$ cat src/rtl/fetch_buffered_if.sv
// Fetch-stage bus bundle: writeback redirect, decode handshake and
// instruction-memory request/response channel.
// master = fetch stage, slave = surrounding pipeline and memory.
interface fetch_buffered_if #(
    parameter int unsigned XLEN = 32
);
    logic            i_PCSrc_W;
    logic [XLEN-1:0] i_Result_W;
    logic            i_Stall_D;
    logic            o_imem_req;
    logic [XLEN-1:0] o_imem_addr;
    logic            i_imem_ready;
    logic            i_imem_rvalid;
    logic [XLEN-1:0] i_imem_rdata;
    logic            o_Valid_F;
    logic [XLEN-1:0] o_Instruction_F;
    logic [XLEN-1:0] o_PC_F;
    logic [XLEN-1:0] o_PCPlus8_F;

    modport master (
        input  i_PCSrc_W, i_Result_W, i_Stall_D,
        input  i_imem_ready, i_imem_rvalid, i_imem_rdata,
        output o_imem_req, o_imem_addr,
        output o_Valid_F, o_Instruction_F, o_PC_F, o_PCPlus8_F
    );

    modport slave (
        output i_PCSrc_W, i_Result_W, i_Stall_D,
        output i_imem_ready, i_imem_rvalid, i_imem_rdata,
        input  o_imem_req, o_imem_addr,
        input  o_Valid_F, o_Instruction_F, o_PC_F, o_PCPlus8_F
    );
endinterface

$ cat src/rtl/fetch_buffered.sv
// Instruction fetch with a DEPTH-entry prefetch queue in front of decode.
// Requests issue in order; responses land in the queue tagged with their PC.
// A redirect empties the queue and squashes every response still in flight.
// Optional FETCH_PERF_EN adds saturating delivered/redirect counters.
module fetch_buffered #(
    parameter int unsigned     XLEN     = 32,
    parameter int unsigned     DEPTH    = 4,
    parameter logic [XLEN-1:0] RESET_PC = '0,
    parameter int unsigned     PC_STEP  = 4
) (
    input  logic               i_clk,
    input  logic               i_reset,
    fetch_buffered_if.master   bus
`ifdef FETCH_PERF_EN
    ,
    output logic [31:0]        o_FetchCount,
    output logic [15:0]        o_FlushCount
`endif
);
    localparam int unsigned AW   = (DEPTH > 1) ? $clog2(DEPTH) : 1;
    localparam int unsigned CNTW = AW + 1;
    localparam int unsigned OW   = AW + 2;

    logic [XLEN-1:0] pc_q, pc_d;
    logic [XLEN-1:0] resp_pc_q, resp_pc_d;
    logic [XLEN-1:0] instr_mem_q [DEPTH];
    logic [XLEN-1:0] pc_mem_q    [DEPTH];
    logic [AW-1:0]   rd_ptr_q, rd_ptr_d;
    logic [AW-1:0]   wr_ptr_q, wr_ptr_d;
    logic [CNTW-1:0] count_q, count_d;
    logic [OW-1:0]   out_q, out_d;
    logic [OW-1:0]   sq_q, sq_d;
    logic [OW-1:0]   live_c, occ_c;
    logic [XLEN-1:0] head_pc_c;
    logic            req_c, accept_c, drop_c, push_c, pop_c, valid_c;

    // Issue only when every live response is guaranteed a queue slot
    assign live_c   = out_q - sq_q;
    assign occ_c    = OW'(count_q) + live_c;
    assign req_c    = !i_reset && !bus.i_PCSrc_W && (occ_c < OW'(DEPTH));
    assign accept_c = req_c && bus.i_imem_ready;
    assign drop_c   = (sq_q != '0);
    assign push_c   = bus.i_imem_rvalid && !drop_c && !bus.i_PCSrc_W && !i_reset;
    assign valid_c  = (count_q != '0) && !bus.i_PCSrc_W;
    assign pop_c    = valid_c && !bus.i_Stall_D;
    assign head_pc_c = pc_mem_q[rd_ptr_q];

    assign bus.o_imem_req      = req_c;
    assign bus.o_imem_addr     = pc_q;
    assign bus.o_Valid_F       = valid_c;
    assign bus.o_Instruction_F = instr_mem_q[rd_ptr_q];
    assign bus.o_PC_F          = head_pc_c;
    assign bus.o_PCPlus8_F     = head_pc_c + XLEN'(8);

    // Next-state: net deltas for accept/response/dequeue, redirect overrides
    always_comb begin
        pc_d      = pc_q;
        resp_pc_d = resp_pc_q;
        rd_ptr_d  = rd_ptr_q;
        wr_ptr_d  = wr_ptr_q;
        count_d   = count_q;
        sq_d      = sq_q;
        out_d     = out_q + OW'(accept_c) - OW'(bus.i_imem_rvalid);
        if (bus.i_PCSrc_W) begin
            pc_d      = bus.i_Result_W;
            resp_pc_d = bus.i_Result_W;
            rd_ptr_d  = '0;
            wr_ptr_d  = '0;
            count_d   = '0;
            sq_d      = out_d;
        end else begin
            if (accept_c) begin
                pc_d = pc_q + XLEN'(PC_STEP);
            end
            if (bus.i_imem_rvalid && drop_c) begin
                sq_d = sq_q - OW'(1);
            end
            // Live responses come back in order, so their PC is implied
            if (push_c) begin
                wr_ptr_d  = wr_ptr_q + AW'(1);
                resp_pc_d = resp_pc_q + XLEN'(PC_STEP);
            end
            if (pop_c) begin
                rd_ptr_d = rd_ptr_q + AW'(1);
            end
            count_d = count_q + CNTW'(push_c) - CNTW'(pop_c);
        end
    end

    // Control state register
    always_ff @(posedge i_clk) begin
        if (i_reset) begin
            pc_q      <= RESET_PC;
            resp_pc_q <= RESET_PC;
            rd_ptr_q  <= '0;
            wr_ptr_q  <= '0;
            count_q   <= '0;
            out_q     <= '0;
            sq_q      <= '0;
        end else begin
            pc_q      <= pc_d;
            resp_pc_q <= resp_pc_d;
            rd_ptr_q  <= rd_ptr_d;
            wr_ptr_q  <= wr_ptr_d;
            count_q   <= count_d;
            out_q     <= out_d;
            sq_q      <= sq_d;
        end
    end

    // Queue storage: instruction and its PC written at the tail
    always_ff @(posedge i_clk) begin
        if (push_c) begin
            instr_mem_q[wr_ptr_q] <= bus.i_imem_rdata;
            pc_mem_q[wr_ptr_q]    <= resp_pc_q;
        end
    end

`ifdef FETCH_PERF_EN
    logic [31:0] fetch_cnt_q;
    logic [15:0] flush_cnt_q;

    // Saturating counts of instructions handed to decode and redirects taken
    always_ff @(posedge i_clk) begin
        if (i_reset) begin
            fetch_cnt_q <= '0;
            flush_cnt_q <= '0;
        end else begin
            if (pop_c && (fetch_cnt_q != '1)) begin
                fetch_cnt_q <= fetch_cnt_q + 32'(1);
            end
            if (bus.i_PCSrc_W && (flush_cnt_q != '1)) begin
                flush_cnt_q <= flush_cnt_q + 16'(1);
            end
        end
    end

    assign o_FetchCount = fetch_cnt_q;
    assign o_FlushCount = flush_cnt_q;
`endif
endmodule

$ cat src/flat_wrapper.sv
// flat-port wrapper written by rule: the top's interface ports become plain ports
module fetch_buffered_flat 
#(
    parameter int unsigned     XLEN     = 32,
    parameter int unsigned     DEPTH    = 4,
    parameter logic [XLEN-1:0] RESET_PC = '0,
    parameter int unsigned     PC_STEP  = 4
)
  (i_clk, i_reset, bus_i_PCSrc_W, bus_i_Result_W, bus_i_Stall_D, bus_i_imem_ready, bus_i_imem_rvalid, bus_i_imem_rdata, bus_o_imem_req, bus_o_imem_addr, bus_o_Valid_F, bus_o_Instruction_F, bus_o_PC_F, bus_o_PCPlus8_F);
  fetch_buffered_if #(.XLEN(XLEN)) bus_i ();
  input  logic i_clk;
  input  logic i_reset;
  input wire logic [$bits(bus_i.i_PCSrc_W)-1:0] bus_i_PCSrc_W;
  input wire logic [$bits(bus_i.i_Result_W)-1:0] bus_i_Result_W;
  input wire logic [$bits(bus_i.i_Stall_D)-1:0] bus_i_Stall_D;
  input wire logic [$bits(bus_i.i_imem_ready)-1:0] bus_i_imem_ready;
  input wire logic [$bits(bus_i.i_imem_rvalid)-1:0] bus_i_imem_rvalid;
  input wire logic [$bits(bus_i.i_imem_rdata)-1:0] bus_i_imem_rdata;
  output wire logic [$bits(bus_i.o_imem_req)-1:0] bus_o_imem_req;
  output wire logic [$bits(bus_i.o_imem_addr)-1:0] bus_o_imem_addr;
  output wire logic [$bits(bus_i.o_Valid_F)-1:0] bus_o_Valid_F;
  output wire logic [$bits(bus_i.o_Instruction_F)-1:0] bus_o_Instruction_F;
  output wire logic [$bits(bus_i.o_PC_F)-1:0] bus_o_PC_F;
  output wire logic [$bits(bus_i.o_PCPlus8_F)-1:0] bus_o_PCPlus8_F;
  assign bus_i.i_PCSrc_W = bus_i_PCSrc_W;
  assign bus_i.i_Result_W = bus_i_Result_W;
  assign bus_i.i_Stall_D = bus_i_Stall_D;
  assign bus_i.i_imem_ready = bus_i_imem_ready;
  assign bus_i.i_imem_rvalid = bus_i_imem_rvalid;
  assign bus_i.i_imem_rdata = bus_i_imem_rdata;
  assign bus_o_imem_req = bus_i.o_imem_req;
  assign bus_o_imem_addr = bus_i.o_imem_addr;
  assign bus_o_Valid_F = bus_i.o_Valid_F;
  assign bus_o_Instruction_F = bus_i.o_Instruction_F;
  assign bus_o_PC_F = bus_i.o_PC_F;
  assign bus_o_PCPlus8_F = bus_i.o_PCPlus8_F;
  fetch_buffered #(.XLEN(XLEN), .DEPTH(DEPTH), .RESET_PC(RESET_PC), .PC_STEP(PC_STEP)) u_core (.i_clk(i_clk), .i_reset(i_reset), .bus(bus_i));
endmodule
$ cat config.mk
export PLATFORM = asap7
export DESIGN_NAME = fetch_buffered_flat
export DESIGN_NICKNAME = d
export VERILOG_FILES = /design/src/rtl/fetch_buffered_if.sv /design/src/rtl/fetch_buffered.sv /design/src/flat_wrapper.sv
export SDC_FILE = /design/constraint.sdc
export NUM_CORES = 1
export LEC_CHECK = 0
export BUFFER_PORTS_ARGS = -buffer_cell BUFx4_ASAP7_75t_R
export CAP_MARGIN = 10
export CORE_MARGIN = 2
export CORE_UTILIZATION = 37
export CORNER = WC
export DETAILED_ROUTE_END_ITERATION = 12
export HOLD_SLACK_MARGIN = 12.0
export REMOVE_ABC_BUFFERS = 1
export SLEW_MARGIN = 40
export SYNTH_ARGS = -nofsm -noshare
export SYNTH_HDL_FRONTEND = slang
export SYNTH_SLANG_ARGS = --single-unit
$ cat constraint.sdc
# times in ps, capacitances in fF
create_clock -name i_clk -period 1050 [get_ports i_clk]
set_input_delay 210 -clock i_clk [delete_from_list [all_inputs] [get_ports i_clk]]
set_output_delay 210 -clock i_clk [all_outputs]
set_load 10 [all_outputs]
; ---- Word-level counts from Yosys, hierarchy flattened
; Memories as Yosys holds them, arrays and structs flattened. A register that Yosys moved wholly into a read port is not among the register bits.
; Index checks and enable logic that the tools add are counted.
; W data, S select, Z words.
[totals]
ram_bits = 256
ff_bits = 79
latchBits = 0
wordCells = 53
in_bits = 70
n_memories = 2
romBits = 0
[mem_list]
columns = name, depth, width, rd, rd_ports_with_merged_regs, write_ports, line
row1 = u_core.instr_mem_q, 4, 32, 1, 1, 1, fetch_buffered.sv:26  ; logic [XLEN-1:0] instr_mem_q [DEPTH];
row2 = u_core.pc_mem_q, 4, 32, 1, 1, 1, fetch_buffered.sv:27  ; logic [XLEN-1:0] pc_mem_q [DEPTH];
[op_classes]
magnitude_cmp = 1
n_div = 0
n_bitwise = 0
multipliers = 0
shifts = 0
n_reduce_logical = 19
muxes = 12
eq_ne = 0
addsub = 12
[op_table]
columns = operator, count
row1 = $mux W32, 4
row2 = $add A32 B3 Y32 const B, 2
row3 = $add A32 B4 Y32 const B, 1
row4 = $logic_and A1 B1 Y1, 9
row5 = $mux W2, 4
row6 = $mux W4, 2
row7 = $reduce_bool A2 Y1, 3
row8 = $add A2 B1 Y2 const B, 2
row9 = $add A3 B4 Y4, 1
row10 = $add A4 B1 Y4, 1
row11 = $logic_not A1 Y1, 4
row12 = $lt A4 B3 Y1 const B, 1
row13 = $reduce_bool A4 Y1, 1
row14 = $sub A4 B1 Y4, 1
row15 = $sub A4 B1 Y4 const B, 1
row16 = $sub A4 B4 Y4, 1
row17 = $add A3 B1 Y3, 1
row18 = $reduce_bool A3 Y1, 1
row19 = $sub A3 B1 Y3, 1
row20 = $mux W1, 2
row21 = $reduce_or A2 Y1, 1

; ---- Depth between registers and ports, before layout
; Gate-level depths: netlist of run 1.
[depth]
depth_word = 8
depth_mapped = 16
mapped_depth_nobuf = 13

; ---- Worst setup path after synthesis of run 1
; OpenSTA, ideal clock, no wires.
[synth_path]
kind = reg-to-output
startpoint = register (tool-made name)
endpoint = output port bus_o_PCPlus8_F[30]
path_stages_with_launch = 13
setup_slack_ps = 165.0
n_path_buf = 4
t_arrival_ps = 675.0
path_cell_list = DFFHQNx1 BUFx6f BUFx12f NOR2x1 AO21x1 AO21x1 BUFx2 AND5x2 AND4x1 BUFx6f AND4x2 AND3x1 XOR2x1
[synth_lines]
columns = item, line
row1 = "end, declared", flat_wrapper.sv:24  ; output wire logic [$bits(bus_i.o_PCPlus8_F)-1:0] bus_o_PCPlus8_F;

==> reports/results.ini, run 1 <==
[outcome]
status = finished, final reports clean

[clock_tree]
numCtsBuffers = 21
h-tree-depth = 1
cts_tree = done
clkLatencyLatePin_ps = 134
cts-root-buf = BUFx8
cts.clk_slew.worst_paths_ps = 23
cts.path.max_buffers = 3
cts.sinks = 335

[setup_path]
crit_path_start_kind = flip-flop
cp_data_arrival_time_ps = 806
required_ps = 840
end_kind = primary output
worstSetupPathType = reg -> out
crit_fanout = 15

[synth]
ys_types = 42
synthesis.instances = 2005
ys_warn_count = 1
ys_seq_area_share_pct = 39.5
synth_seq_cells = 335
syn_area_um2 = 247
synth_area_per_cell_um2 = 0.123
ys.flop_type = DFFHQNx1
synth-async-reset-ratio_pct = 0

[sta]
finalHoldViolations = 0
setup_viol = 0
tightest_slew_ps = 184
timing.fmax_mhz = 984
fin_ws_ps = 34.0
finClkSkew_ps = 13.0
slew_headroom_pct = 42.4
whs_ps = 80.5
slew_violations = 0
rsz0062_at_grt = false
fin_crit_sh_pct = 96.8
period_needed_ps = 1016

[power]
p_sw_share_pct = 38.4
switchingPower_w = 0.000443
power.density_nw_per_um2 = 4160
leakagePower_nw = 3870
ir_drop_mv = 1.77
pwr-share-comb_pct = 44.2
share_seq_of_total_power_pct = 35.0
power_frac_clock_pct = 20.8
internal_power_w = 0.000708
total_power_w = 0.00115

[cells_and_area]
fin_util_pct = 42.0
fin_cells = 2353
layout_commonest_cell = DFFHQNx1
drive_gt1_share_pct = 35.4
fillCellCount = 3288
fin_nets = 2177
most-common-layout-cells = DFFHQNx1, AO21x1, BUFx4
area_delta_synth_final_pct = 12.1
n_antenna_cell = 0

[routing]
wl_m3_mm = 2.55
vias = 16900
detail_route.iter0.violations = 344
antenna_left = 0
first_pass_iters = 4
routedWlPerCell_um = 2.41
wirelength_mm = 5.68
dr_wl_m4_um = 496
wl_m2_mm = 2.43
drc_errors = 0
viasPerCell = 7.20

[floorplanning]
num_rows = 95
die-area_um2 = 892
core_um2 = 661
start_util_pct = 37.5
ios = 200
die_height_um = 29.9
fp.dieW_um = 29.9

[global_route]
grt_pass1_wl_mm = 8.60
grt_pass1_vias = 15400
grt_max_degree = 97
grt-ovfl-total = 0
gr-usage-all-layers_pct = 7.38

[min_path]
hold_path_class = reg -> reg

[placed_design]
placedCellCount = 2304
portBuffers = 199
place_ws_ps = 59.1
dpl.hpwl_mm = 4.02
place.gp.congestion = 0.548

[flow_run]
maxCapViolCount = 0

## registers in the layout (all words and copies together) (netlist names), named ones only
| register | count |
|---|---|
| u_core.resp_pc_q | 31 |
| u_core.rd_ptr_q | 2 |
| u_core.pc_mem_q | 128 |
| u_core.out_q | 4 |
| u_core.count_q | 3 |
| u_core.instr_mem_q | 128 |
| u_core.wr_ptr_q | 2 |
| u_core.bus.o_imem_addr | 31 |
| u_core.sq_q | 4 |
## worst max-delay path, cell delays in order, from the launching register on
cell and delay [ps]:
DFFHQNx3 128, BUFx4f 57, NAND2x1 22, OA211x2 44, OA222x2 58, AND5x1 76
AND4x2 65, AND4x2 67, AND4x1 53, XOR2x2 43, BUFx4 55
## Yosys cell counts, types with 2 or more instances
library cell / n / area, um2
BUFx5: 2 / 0.233
OR2x4: 2 / 0.233
OA21x2: 129 / 13.2
OR4x1: 14 / 1.43
AND4x1: 9 / 0.919
AO32x1: 18 / 2.10
OA222x2: 2 / 0.350
BUFx3: 16 / 1.40
NAND2x1: 182 / 15.9
AND2x2: 159 / 13.9
AND3x1: 33 / 2.89
OR4x2: 2 / 0.233
BUFx6f: 4 / 0.583
AO22x1: 5 / 0.656
OR3x1: 40 / 3.50
FAx1: 4 / 0.816
XOR2x2: 29 / 4.65
OA31x2: 2 / 0.437
NAND3x1: 2 / 0.321
AOI21x1: 77 / 8.98
DFFHQNx1: 335 / 97.7
AOI22x1: 2 / 0.292
XNOR2x2: 26 / 4.17
BUFx4f: 2 / 0.233
AND5x1: 4 / 0.467
OAI21x1: 6 / 0.700
AO21x1: 276 / 24.1
AOI211x1: 3 / 0.525
OR2x2: 19 / 1.66
BUFx2: 157 / 11.4
NOR2x1: 164 / 14.3
OA211x2: 76 / 8.86
INVx1: 192 / 8.40
OR5x1: 4 / 0.467
## logic make-up (layout without fill, tap and decap cells)
group / after synthesis / in the layout / share of synthesized area (%)
and+or+nand+nor: 637 / 637 / 23.0
AOI/OAI and AO/OA: 598 / 598 / 24.5
buffers and inverters: 375 / 485 / 9.16
DFF: 335 / 335 / 39.5
xor gates and xnor gates: 56 / 56 / 3.64
adders and majority gates: 4 / 4 / 0.330
## path summary, 6_finish.rpt
| path | startpoint | to | slack [ps] | cells after the start |
|---|---|---|---|---|
| setup / recovery | flip-flop | bus_o_PCPlus8_F[31] | 34 | 10 |
| hold / removal | u_core.pc_mem_q[1][7] | u_core.pc_mem_q[1][7] | 80 | 1 |
| setup reg to reg | u_core.out_q[1] | u_core.bus.o_imem_addr[2] | 313 | 8 |
| hold reg to reg | u_core.pc_mem_q[1][7] | u_core.pc_mem_q[1][7] | 80 | 1 |
## stage by stage
step	TNS (ps)	cell area [um2]
final	0	277
after global routing	0	277
after CTS	0	275
after detailed placement	0	266
after global placement	0	263
after floorplan	-90954	233
## routing by layer
layer  up-vias  share of wire (%)  track usage, %
M7           -                  0               0
M6           0                  0               0
M5           0                3.6            1.66
M4         139                8.7            2.50
M3         759                 45            14.2
M2        9316                 43            17.6
M1        6723                  -               -
## area by class of cell
cell class / count / area [um2] / area share (%)
multi-input combinational: 1295 / 127 / 45.8
sequential: 335 / 97.7 / 35.2
timing repair buffer: 258 / 28.2 / 10.2
inverter: 192 / 8.47 / 3.05
clock buffer: 30 / 8.16 / 2.94
tap: 238 / 6.94 / 2.50
clock inverter: 5 / 0.787 / 0.284
## power groups by stage
stage	clock network (W)	logic (W)	registers, W
final	0.000240	0.000510	0.000404
after global routing	0.000253	0.000529	0.000407
after CTS	0.000244	0.000515	0.000405
after detailed placement	0	0.000514	0.000415
after global placement	0	0.000510	0.000414
after floorplan	0	0.000388	0.000411
## timing repair
action                                  4_1_cts  5_1_grt
endpoints found under the setup margin        7        4
hold buffers                                  0        0
cloned                                        0        0
pin swaps                                     1        1
resized for setup                             5        3
setup buffers                                 2        3
No activity file was read; power rests on OpenSTA's default activity.
==> run 2: changes to the inputs <==
--- a/config.mk
+++ b/config.mk
@@ -8,7 +8,7 @@
 export BUFFER_PORTS_ARGS = -buffer_cell BUFx4_ASAP7_75t_R
 export CAP_MARGIN = 10
 export CORE_MARGIN = 2
-export CORE_UTILIZATION = 37
+export CORE_UTILIZATION = 35
 export CORNER = WC
 export DETAILED_ROUTE_END_ITERATION = 12
 export HOLD_SLACK_MARGIN = 12.0
==> constraint.sdc (replaced) <==
# times in ps, capacitances in fF
create_clock -name i_clk -period 1050 [get_ports i_clk]
set_input_delay 210 -clock i_clk [delete_from_list [all_inputs] [get_ports i_clk]]
set_output_delay 210 -clock i_clk [all_outputs]
set_load 5 [all_outputs]
==> run 2 against run 1 <==
Net effect:
- count of clock-buffer cells in the layout grew 3
- power shrank 8.2%
- clock power is essentially flat
- worst setup slack lost 4.3 ps
- fmax shrank 0.42%
- routed wire length grew 0.48%
==> reports/results.ini, run 2 (synthesis results as in run 1) <==
[placed_design]
placedCellCount = 2322
portBuffers = 199
place_ws_ps = 72.9
dpl.hpwl_mm = 4.17
place.gp.congestion = 0.535

[cells_and_area]
fillCellCount = 3373
fin_nets = 2185
area_delta_synth_final_pct = 12.6
most-common-layout-cells = DFFHQNx1, AO21x1, BUFx4
layout_commonest_cell = DFFHQNx1
largestRegisters = u_core.instr_mem_q (128), u_core.pc_mem_q (128)
fin_cells = 2369
n_antenna_cell = 0
drive_gt1_share_pct = 35.7
fin_util_pct = 40.1

[clock_tree]
numCtsBuffers = 21
clkLatencyLatePin_ps = 133
cts-root-buf = BUFx8
cts.clk_slew.worst_paths_ps = 23
cts.path.max_buffers = 3
cts_tree = done
cts.sinks = 335
cts_hold_buffers = 0
h-tree-depth = 1

[sta]
fin_crit_sh_pct = 97.2
rsz0062_at_grt = false
fin_ws_ps = 29.7
timing.fmax_mhz = 980
finClkSkew_ps = 14.7
slew_headroom_pct = 44.0
finalHoldViolations = 0
setup_viol = 0
tightest_slew_ps = 179
slew_violations = 0
period_needed_ps = 1020
whs_ps = 80.5

[setup_path]
end_kind = primary output
cp_data_arrival_time_ps = 810
cp_slowest_cell = DFFHQNx3
path_cells = BUFx6f -> BUFx16f -> BUFx16f -> NAND2x1 -> OA211x2 -> AO21x1 -> AND4x2 -> AND4x2 -> AND4x1 -> XOR2x2 -> BUFx4
crit_path_start_kind = flip-flop
critPathMaxStageDelay_ps = 112
worstSetupPathType = reg -> out
r2r-start = u_core.out_q[1]
r2r_slack_ps = 343
crit_fanout = 32
timing.rr.end = u_core.bus.o_imem_addr[31]
required_ps = 840
worstRegToRegCells = 9

[power]
leakagePower_nw = 3890
ir_drop_mv = 2.47
power.density_nw_per_um2 = 3800

[flow_run]
maxCapViolCount = 0

[routing]
antenna_left = 0
viasPerCell = 7.08
wirelength_mm = 5.71
routedWlPerCell_um = 2.41
detail_route.iter0.violations = 456
first_pass_iters = 4
vias = 16800
drc_errors = 0

[floorplanning]
ios = 200
core_um2 = 694
die_height_um = 30.6
die-area_um2 = 936
num_rows = 97
start_util_pct = 35.6
fp.dieW_um = 30.6

[min_path]
worst_hold_path.endpoint = u_core.pc_mem_q[0][5]
holdPathStages = 1
hp-start = u_core.pc_mem_q[0][5]
hold_path_class = reg -> reg

[global_route]
gr-usage-all-layers_pct = 7.10
grt-ovfl-total = 0
grt_pass1_wl_mm = 8.62
grt_max_degree = 97
grt_pass1_vias = 15400

[outcome]
status = finished, final reports clean

==> run 2: worst max-delay path: cells and delay by family, from the launching register on <==
family | cells | cell delay (ps)
simple gates | 4 | 216
buf+inv | 4 | 200
flops | 1 | 112
compound gates | 2 | 85
xor+xnor | 1 | 42
==> run 2: final cells by class <==
type	count	area [um2]	share of cell area (%)
clock buffers	33	8.50	3.05
clock inverters	5	0.510	0.183
inverters	192	8.44	3.03
multi-input cells	1295	127	45.6
flip-flops and latches	335	97.7	35.1
well taps	243	7.09	2.54
repair buffers	266	29.2	10.5
==> run 2: worst max-delay path by stage <==
stage / from / end / slack [ps] / depth (start not counted)
6_report: flip-flop / bus_o_PCPlus8_F[31] / 30 / 11
5_1_grt: flip-flop / bus_o_PCPlus8_F[31] / 1 / 11
3_3_place_gp: flip-flop / bus_o_PCPlus8_F[31] / 79 / 9
4_1_cts: flip-flop / bus_o_PCPlus8_F[31] / 6 / 10
2_1_floorplan: flip-flop / bus_o_PCPlus8_F[30] / -1226 / 7
3_5_place_dp: flip-flop / bus_o_PCPlus8_F[31] / 73 / 9
==> run 2: stage by stage <==
stage / instance area, um2 / setup TNS [ps] / total power, W
6_report: 279 / 0 / 0.00106
5_1_grt: 279 / 0 / 0.00110
4_1_cts: 277 / 0 / 0.00107
3_5_place_dp: 268 / 0 / 0.000832
3_3_place_gp: 263 / 0 / 0.000827
2_1_floorplan: 233 / -87040 / 0.000702
==> run 2: timing repair <==
action | in CTS | in global routing
pin swaps | 1 | 1
hold endpoints to repair | 0 | 0
setup buffers | 1 | 2
setup endpoints to repair | 6 | 4
resized for setup | 4 | 2
==> run 2: metal layers <==
metal	vias to the layer above	GRT usage [%]	routed length, um
M1	6741	-	-
M2	9166	17.1	2440
M3	744	13.7	2570
M4	132	2.17	466
M5	0	1.72	227
M6	0	0	0
M7	-	0	0
==> run 2: where the power goes <==
| part | internal [W] | total, W | switching, W |
|---|---|---|---|
| combinational | 0.000198 | 0.000414 | 0.000213 |
| clock | 0.000134 | 0.000242 | 0.000108 |
| sequential | 0.000378 | 0.000404 | 0.0000254 |
==> run 3: changes to the inputs <==
--- a/config.mk
+++ b/config.mk
@@ -7,6 +7,7 @@
 export LEC_CHECK = 0
 export BUFFER_PORTS_ARGS = -buffer_cell BUFx4_ASAP7_75t_R
 export CAP_MARGIN = 10
+export CORE_ASPECT_RATIO = 0.8
 export CORE_MARGIN = 2
 export CORE_UTILIZATION = 35
 export CORNER = WC
==> run 3 against run 2 <==
Net effect:
- worst setup slack got worse by 3.3 ps
- clock skew decreased by 0.75 ps
- critical endpoint unchanged
- sequential power about the same
- first-iteration DRC count decreased by 3.7%
- die area increased by 0.14%
- non-clock buffer count decreased by 7
==> reports/results.ini, run 3 (synthesis results as in run 1) <==
[outcome]
status = finished, final reports clean

[routing]
first_pass_iters = 4
viasPerCell = 7.39
drc_errors = 0
wl_m2_mm = 2.54
dr_wl_m4_um = 562
routedWlPerCell_um = 2.57
wl_m3_mm = 2.71
vias = 17200
wirelength_mm = 5.99
antenna_left = 0
detail_route.iter0.violations = 439

[setup_path]
crit_path_frequent_cell = AND4x2
end_kind = primary output
critPathMaxStageDelay_ps = 113
required_ps = 840
crit_fanout = 29
cp_data_arrival_time_ps = 814
path_cells = BUFx6f -> NAND2x1 -> OA211x2 -> OA222x2 -> AND5x2 -> AND4x2 -> AND4x2 -> AND4x1 -> XOR2x2 -> BUFx4
crit_path_start_kind = flip-flop
cp_slowest_cell = DFFHQNx3
worstSetupPathType = reg -> out

[cells_and_area]
fin_cells = 2332
layout_commonest_cell = DFFHQNx1
fillCellCount = 3370
fin_nets = 2177
largestRegisters = u_core.instr_mem_q (128), u_core.pc_mem_q (128)
n_antenna_cell = 0
area_delta_synth_final_pct = 11.3
most-common-layout-cells = DFFHQNx1, AO21x1, BUFx4
drive_gt1_share_pct = 35.3
postLayoutCellArea_um2 = 275

[floorplanning]
die_height_um = 27.8
die-area_um2 = 937
fp.dieW_um = 33.7
start_util_pct = 35.5
core_um2 = 696
num_rows = 87
ios = 200

[global_route]
grt-ovfl-total = 0
grt_max_degree = 68
grt_pass1_vias = 15400
grt_pass1_wl_mm = 8.91
gr-usage-all-layers_pct = 7.39

[power]
internal_power_w = 0.000694
share_seq_of_total_power_pct = 38.7
p_sw_share_pct = 33.2
leakagePower_nw = 3810
total_power_w = 0.00104
power_frac_clock_pct = 21.5
pwr-share-comb_pct = 39.8
ir_drop_mv = 1.43
switchingPower_w = 0.000346
power.density_nw_per_um2 = 3790

[clock_tree]
cts_tree = done
cts_hold_buffers = 0
cts.sinks = 335
numCtsBuffers = 20
cts.path.max_buffers = 3
cts-root-buf = BUFx8
h-tree-depth = 1
cts.clk_slew.worst_paths_ps = 24
clkLatencyLatePin_ps = 130

[sta]
slew_violations = 0
timing.fmax_mhz = 977
period_needed_ps = 1024
rsz0062_at_grt = false
finalHoldViolations = 0
setup_viol = 0
fin_ws_ps = 26.5
tightest_slew_ps = 180
fin_crit_sh_pct = 97.5
whs_ps = 80.9
finClkSkew_ps = 13.9
slew_headroom_pct = 43.6

[placed_design]
placedCellCount = 2288
dpl.hpwl_mm = 4.36
place_ws_ps = 69.6
placed_area_um2 = 265
portBuffers = 199
place.gp.congestion = 0.546

[flow_run]
maxCapViolCount = 0

[min_path]
hold_path_class = reg -> reg

run 3: cell types whose count changed in the layout (fill, tap and decap cells not counted), sizes merged:
cell  before  now
BUF      299  288
INV      197  196
run 3: worst max-delay path, delay by kind of cell (launching register included):
| kind | cells | cell delay [ps] |
|---|---|---|
| flops | 1 | 113 |
| buf+inv | 2 | 100 |
| simple gates | 5 | 296 |
| xor+xnor | 1 | 43 |
| compound gates | 2 | 114 |
run 3: final timing paths:
check,cells past startpoint,startpoint,slack (ps),endpoint
setup reg to reg,9,u_core.count_q[1],339,u_core.bus.o_imem_addr[31]
setup / recovery,10,flip-flop,26,bus_o_PCPlus8_F[31]
hold / removal,1,u_core.pc_mem_q[2][13],81,u_core.pc_mem_q[2][13]
hold reg to reg,1,u_core.pc_mem_q[2][13],81,u_core.pc_mem_q[2][13]
run 3: power groups by stage:
| stage | sequential, W | clock, W | combinational, W |
|---|---|---|---|
| CTS | 0.000405 | 0.000228 | 0.000420 |
| finish | 0.000404 | 0.000224 | 0.000416 |
| global placement | 0.000415 | 0 | 0.000415 |
| global route | 0.000407 | 0.000236 | 0.000434 |
| floorplan | 0.000411 | 0 | 0.000291 |
| detailed placement | 0.000415 | 0 | 0.000419 |
run 3: repair_timing:
item | in CTS | in global routing
endpoints found under the setup margin | 6 | 5
pin swaps | 1 | 1
resized for setup | 10 | 9
setup buffers | 1 | 0
run 3: through the flow:
stage / setup TNS, ps / utilization, %
after floorplan: -87040 / -
after global placement: 0 / 37.8
after detailed placement: 0 / 38.1
after CTS: 0 / 39.3
after global routing: 0 / 39.6
final: 0 / 39.6
run 3: layout make-up:
type                    instances  area, um2  share of cell area, %
clock inverters                 4      0.379                  0.138
flip-flops and latches        335       97.7                   35.5
multi-input cells            1295        127                   46.2
well taps                     218       6.36                   2.31
clock buffers                  29       7.55                   2.74
repair buffers                259       27.8                   10.1
inverters                     192       8.46                   3.07
run 3: layer usage:
metal	up-vias	global-route usage [%]
M1	6722	-
M3	847	14.2
M6	0	0
M7	-	0
M4	155	2.66
M2	9514	17.8
M5	4	1.26
